File: src/rtl/p18_vga_timing_if.sv
// Beam-timing bundle from the p18 timing generator to the painter stages.
// The generator drives every signal. Painters only read them.
interface p18_vga_timing_if;
  logic       hsync;
  logic       vsync;
  logic       display_on;
  logic [9:0] hpos;
  logic [8:0] vpos;
  logic       line_end;
  logic       frame_end;

  modport master (
    output hsync, vsync, display_on, hpos, vpos, line_end, frame_end
  );

  modport slave (
    input  hsync, vsync, display_on, hpos, vpos, line_end, frame_end
  );
endinterface

File: src/rtl/p18_vga_timing.sv
// Free-running VGA pixel-timing generator (default 640x480@60, 800x525 totals).
// Every output is registered from the next-state counters, so all outputs describe the same pixel.
module p18_vga_timing #(
  parameter int H_VISIBLE = 640,
  parameter int H_FRONT   = 16,
  parameter int H_SYNC    = 96,
  parameter int H_BACK    = 48,
  parameter int V_VISIBLE = 480,
  parameter int V_FRONT   = 10,
  parameter int V_SYNC    = 2,
  parameter int V_BACK    = 33,
  parameter int SYNC_POL  = 0,
  parameter int PIX_DIV   = 1
) (
  input  logic              clk,
  input  logic              rst_n,
  p18_vga_timing_if.master  vga
);
  localparam int H_TOTAL = H_VISIBLE + H_FRONT + H_SYNC + H_BACK;
  localparam int V_TOTAL = V_VISIBLE + V_FRONT + V_SYNC + V_BACK;

  localparam logic [9:0] H_LAST   = 10'(H_TOTAL - 1);
  localparam logic [9:0] H_VIS    = 10'(H_VISIBLE);
  localparam logic [9:0] HS_START = 10'(H_VISIBLE + H_FRONT);
  localparam logic [9:0] HS_END   = 10'(H_VISIBLE + H_FRONT + H_SYNC);
  localparam logic [9:0] V_LAST   = 10'(V_TOTAL - 1);
  localparam logic [9:0] V_VIS    = 10'(V_VISIBLE);
  localparam logic [9:0] VS_START = 10'(V_VISIBLE + V_FRONT);
  localparam logic [9:0] VS_END   = 10'(V_VISIBLE + V_FRONT + V_SYNC);
  localparam logic [1:0] DIV_LAST = 2'(PIX_DIV - 1);
  localparam logic       SYNC_ACT = (SYNC_POL != 0);

  logic [1:0] div, div_nxt;
  logic [9:0] hpos, hpos_nxt;
  logic [9:0] vcnt, vcnt_nxt;
  logic       tick;
  logic       hsync, hsync_nxt;
  logic       vsync, vsync_nxt;
  logic       display_on, display_on_nxt;
  logic       line_end, line_end_nxt;
  logic       frame_end, frame_end_nxt;

  always_comb begin
    tick     = (div == DIV_LAST);
    div_nxt  = tick ? 2'd0 : div + 2'd1;
    hpos_nxt = hpos;
    vcnt_nxt = vcnt;
    if (tick) begin
      if (hpos == H_LAST) begin
        hpos_nxt = '0;
        vcnt_nxt = (vcnt == V_LAST) ? 10'd0 : vcnt + 10'd1;
      end else begin
        hpos_nxt = hpos + 10'd1;
      end
    end

    // Flags are decoded from the next counters so they land in the same cycle as hpos/vpos.
    hsync_nxt      = ((hpos_nxt >= HS_START) && (hpos_nxt < HS_END)) ? SYNC_ACT : ~SYNC_ACT;
    vsync_nxt      = ((vcnt_nxt >= VS_START) && (vcnt_nxt < VS_END)) ? SYNC_ACT : ~SYNC_ACT;
    display_on_nxt = (hpos_nxt < H_VIS) && (vcnt_nxt < V_VIS);
    line_end_nxt   = (hpos_nxt == H_LAST) && (div_nxt == DIV_LAST);
    frame_end_nxt  = line_end_nxt && (vcnt_nxt == V_LAST);
  end

  always_ff @(posedge clk or negedge rst_n) begin
    if (!rst_n) begin
      div        <= '0;
      hpos       <= '0;
      vcnt       <= '0;
      hsync      <= ~SYNC_ACT;
      vsync      <= ~SYNC_ACT;
      display_on <= 1'b1;
      line_end   <= 1'b0;
      frame_end  <= 1'b0;
    end else begin
      div        <= div_nxt;
      hpos       <= hpos_nxt;
      vcnt       <= vcnt_nxt;
      hsync      <= hsync_nxt;
      vsync      <= vsync_nxt;
      display_on <= display_on_nxt;
      line_end   <= line_end_nxt;
      frame_end  <= frame_end_nxt;
    end
  end

  // vpos deliberately aliases above line 511; painters gate with display_on.
  assign vga.hsync      = hsync;
  assign vga.vsync      = vsync;
  assign vga.display_on = display_on;
  assign vga.hpos       = hpos;
  assign vga.vpos       = vcnt[8:0];
  assign vga.line_end   = line_end;
  assign vga.frame_end  = frame_end;
endmodule

File: src/flat_wrapper.sv
// flat-port wrapper written by rule: the top's interface ports become plain ports
module p18_vga_timing_flat 
#(
  parameter int H_VISIBLE = 640,
  parameter int H_FRONT   = 16,
  parameter int H_SYNC    = 96,
  parameter int H_BACK    = 48,
  parameter int V_VISIBLE = 480,
  parameter int V_FRONT   = 10,
  parameter int V_SYNC    = 2,
  parameter int V_BACK    = 33,
  parameter int SYNC_POL  = 0,
  parameter int PIX_DIV   = 1
)
  (clk, rst_n, vga_hsync, vga_vsync, vga_display_on, vga_hpos, vga_vpos, vga_line_end, vga_frame_end);
  p18_vga_timing_if vga_i ();
  input  logic clk;
  input  logic rst_n;
  output wire logic [$bits(vga_i.hsync)-1:0] vga_hsync;
  output wire logic [$bits(vga_i.vsync)-1:0] vga_vsync;
  output wire logic [$bits(vga_i.display_on)-1:0] vga_display_on;
  output wire logic [$bits(vga_i.hpos)-1:0] vga_hpos;
  output wire logic [$bits(vga_i.vpos)-1:0] vga_vpos;
  output wire logic [$bits(vga_i.line_end)-1:0] vga_line_end;
  output wire logic [$bits(vga_i.frame_end)-1:0] vga_frame_end;
  assign vga_hsync = vga_i.hsync;
  assign vga_vsync = vga_i.vsync;
  assign vga_display_on = vga_i.display_on;
  assign vga_hpos = vga_i.hpos;
  assign vga_vpos = vga_i.vpos;
  assign vga_line_end = vga_i.line_end;
  assign vga_frame_end = vga_i.frame_end;
  p18_vga_timing #(.H_VISIBLE(H_VISIBLE), .H_FRONT(H_FRONT), .H_SYNC(H_SYNC), .H_BACK(H_BACK), .V_VISIBLE(V_VISIBLE), .V_FRONT(V_FRONT), .V_SYNC(V_SYNC), .V_BACK(V_BACK), .SYNC_POL(SYNC_POL), .PIX_DIV(PIX_DIV)) u_core (.clk(clk), .rst_n(rst_n), .vga(vga_i));
endmodule
File: config.mk
export PLATFORM = ihp-sg13g2
export DESIGN_NAME = p18_vga_timing_flat
export DESIGN_NICKNAME = d
export VERILOG_FILES = /design/src/rtl/p18_vga_timing_if.sv /design/src/rtl/p18_vga_timing.sv /design/src/flat_wrapper.sv
export SDC_FILE = /design/constraint.sdc
export NUM_CORES = 1
export LEC_CHECK = 0
export ABC_AREA = 1
export BUFFER_PORTS_ARGS = -buffer_cell sg13g2_buf_2
export CAP_MARGIN = 0
export CORE_ASPECT_RATIO = 2
export CORE_MARGIN = 20
export CORE_UTILIZATION = 30
export DETAILED_ROUTE_END_ITERATION = 10
export GPL_TIMING_DRIVEN = 0
export PLACE_DENSITY = 0.52
export SETUP_SLACK_MARGIN = 0.2
export SKIP_CTS_REPAIR_TIMING = 1
export SLEW_MARGIN = 40
export SYNTH_ARGS = -nofsm -noshare
export SYNTH_HDL_FRONTEND = slang
export SYNTH_SLANG_ARGS = --single-unit
File: constraint.sdc
create_clock -name clk -period 1.14 [get_ports clk]
set_clock_uncertainty 0.05 [all_clocks]
set_input_delay 0.114 -clock clk [delete_from_list [all_inputs] [get_ports clk]]
set_output_delay 0.114 -clock clk [all_outputs]
set_load 0.05 [all_outputs]
==> summary.txt <==
Setup path
  • Crit path cell chain: nor2_2, buf_1, inv_2, nor3_2, nand3_1, buf_4, o21ai_1, nand3_1, nor2_2, nor2b_2
  • R2R cell count: 10
  • Worst path top cell family by delay: simple AND/OR/NAND/NOR gates
  • Slowest stage cell, crit path: dfrbpq_2
  • Critical path required time: 1160 ps
  • Crit Path Class: register to register
  • Critical R2R Capture: u_core.vga.frame_end
  • Max incr delay on CP: 190 ps
  • Startpoint Class: register
  • FF-to-FF Start: u_core.div[0]
  • Crit path max fanout: 4
  • R2r setup slk: -320 ps
  • WP data arrival: 1480 ps
  • Crit. End Element: register
  • Bufs and invs on worst path: 3

Floorplanning
  • Die Y: 170.9 µm
  • Tapcells: 0
  • Die area: 18020 µm²
  • Core area: 8083 µm²
  • Initial core utilization: 31.78%
  • Rows: 33
  • IO Count: 26
  • Die width: 105.4 µm

Final layout
  • Area Overhead vs Synth: 36.93%
  • Non-filler cells, final: 261
  • Share of cells above drive strength 1: 37.16%
  • Filler Cells Inserted: 551
  • Nets: 262
  • ANT cells: 0

STA
  • Max-fanout violation count: 0
  • Post-layout min period: 1456 ps
  • Setup violators final: 12
  • Sum Neg Setup Slack: -1770 ps
  • Final hold vios: 0
  • Worst Tran Pin Value: 229.9 ps
  • Slew Limit Fails: 0
  • Fmax: 0.6867 GHz
  • RSZ-0062 raised after global routing: yes
  • Relative slew slack: 90.83%
  • Worst setup margin: -316.2 ps
  • Period utilisation layout: 127.7%

Route
  • Wirelength per Cell: 21.00 µm
  • Final WL: 5482 µm
  • Residual DRC count: 0
  • Vias/cell: 4.992
  • First DRT Iteration DRCs: 66
  • Final ANT Viol Nets: 0
  • Vias: 1303
  • First-pass DRT Iterations: 4

Placed design
  • Port bufs: 25
  • HPWL after DPL: 4152 µm
  • GP Congestion: 0.4696
  • Placed insts: 213
  • Dpl ws: -571.1 ps

Clock network
  • Clk Latency, worst-skew pair: 200 ps
  • Num CTS Buffers: 5
  • H-tree Lvls: 2
  • CTS clock-pin slew for the worst setup and hold paths: 50 ps
  • TritonCTS clock tree: done
  • Root buffer cell: buf_4
  • Max clock buf depth: 2
  • TritonCTS Sinks: 27

Run status
  • Outcome: complete, but fails checks
  • Violated checks: negative setup slack

Yosys
  • Sequential fraction of the synthesis area: 51.48%
  • Area contributors post-synth: dfrbpq_1 51%, nand2_1 11%, inv_1 6.8%, nor2_1 5.6%, nand3_1 5.3%
  • Yosys warnings: 1
  • Most frequent cells after synthesis: 38 x nand2_1, 32 x inv_1, 27 x dfrbpq_1
  • Synth top area share: 51.48%
  • Synthesized area: 2569 µm²
  • Post-Syn Area per Cell: 14.04 µm²
  • Seq cells post-synth: 27
  • Syn Nets: 185
  • Top-count cell post-synth: nand2_1
  • Area leader, netlist: dfrbpq_1
  • Primary FF master, synth: dfrbpq_1
  • Post-Syn Instances: 183
  • Netlist cell types: 19

GRT
  • Global-route wire length before repair: 7610 µm
  • Vias in the first global route: 1131
  • Initial antenna violation count: 0
  • Grt ovf: 0
  • Largest net degree at the start of global routing: 9
  • GRT Total Usage: 4.110%

Min path
  • Worst min-delay path category: input pin to async pin

Flow run
  • Maxcap violations: 0

Power and ir drop
  • Peak supply drop: 5.595 mV
  • Leak pwr: 295.9 nW
  • PwrDens: 476.5 nW/µm²
[layout by cell type, fill, tap and decap left out, types with 3 or more instances in the layout]
cell / instances
nor2_1: 14
inv_1: 27
nor3_1: 5
xnor2_1: 5
dfrbpq_1: 13
nor2b_1: 7
nand2_1: 18
buf_4: 7
nand2_2: 20
nand2b_1: 4
buf_2: 29
dfrbpq_2: 14
nand4_1: 3
inv_2: 6
nand3_1: 15
nor3_2: 4
buf_8: 3
nor2_2: 9
buf_1: 46
[worst reg2reg max path: stages, from the launching register on]
cell and delay [ps]:
dfrbpq_2 190, nor2_2 90, buf_1 90, inv_2 40
nor3_2 160, nand3_1 120, buf_4 110, o21ai_1 120
nand3_1 150, nor2_2 90, nor2b_2 110
[power breakdown]
part	total, mW	internal, mW	switching, mW
clock network	0.395	0.185	0.210
registers	1.26	1.26	0
logic	0.0169	0.00297	0.0139
[metal layers]
metal | vias to the layer above | track usage, % | part of all wire [%] | routed length, µm
Metal4 | 0 | 0 | 6.3 | 348
Metal3 | 36 | 4.425 | 31 | 1709
Metal5 | - | 0 | 0 | 0
Metal1 | 727 | - | - | -
Metal2 | 540 | 13.19 | 62 | 3424
[cells by family (layout without fill, tap and decap cells)]
family                 Yosys count  in the layout  share of synthesized area, %
flip-flops                      27             27                         51.48
buffers and inverters           43            121                         10.52
XOR/XNOR                         7              7                         3.955
AND/OR/NAND/NOR                101            101                         32.27
AO/OA/AOI/OAI                    5              5                         1.766
[through the flow]
step                utilization [%]  total power, mW  instance area [µm²]  hold WS (ps)
finish                        43.52            1.676                 3518         245.3
global placement              35.17            1.296                 2843         229.1
global route                  43.52            1.724                 3518         244.0
CTS                           36.77            1.692                 2972         242.5
floorplan                         -            1.284                 2616         161.0
detailed placement            35.62            1.300                 2879         228.3
[worst max path at each step]
stage	depth (start not counted)	from	endpoint
after floorplan	7	u_core.vga.hpos[1]	u_core.vga.frame_end
after global placement	10	u_core.vcnt[0]	u_core.vga.vsync
after detailed placement	11	u_core.div[1]	u_core.vga.frame_end
after CTS	11	u_core.div[1]	u_core.vga.frame_end
after global routing	12	u_core.vga.hpos[1]	u_core.vga.frame_end
final	10	u_core.div[0]	u_core.vga.frame_end
[final cells by class]
class	instances	area [µm²]	share of cell area, %
multi-input cells	113	1101	31.30
repair buffers	70	684.0	19.44
clock inverters	1	5.443	0.1547
plain buffers	10	88.91	2.527
clock buffers	7	87.09	2.476
inverters	33	203.2	5.776
flip-flops and latches	27	1348	38.32
[registers in the layout (all words and copies together) (netlist names)]
| signal | flops |
|---|---|
| u_core.vga.frame_end | 1 |
| u_core.vga.vsync | 1 |
| u_core.vga.hpos | 10 |
| u_core.vcnt | 10 |
| u_core.vga.line_end | 1 |
| u_core.div | 2 |
| u_core.vga.hsync | 1 |
| u_core.vga.display_on | 1 |
Note: power is estimated with default switching activity, not from simulation.
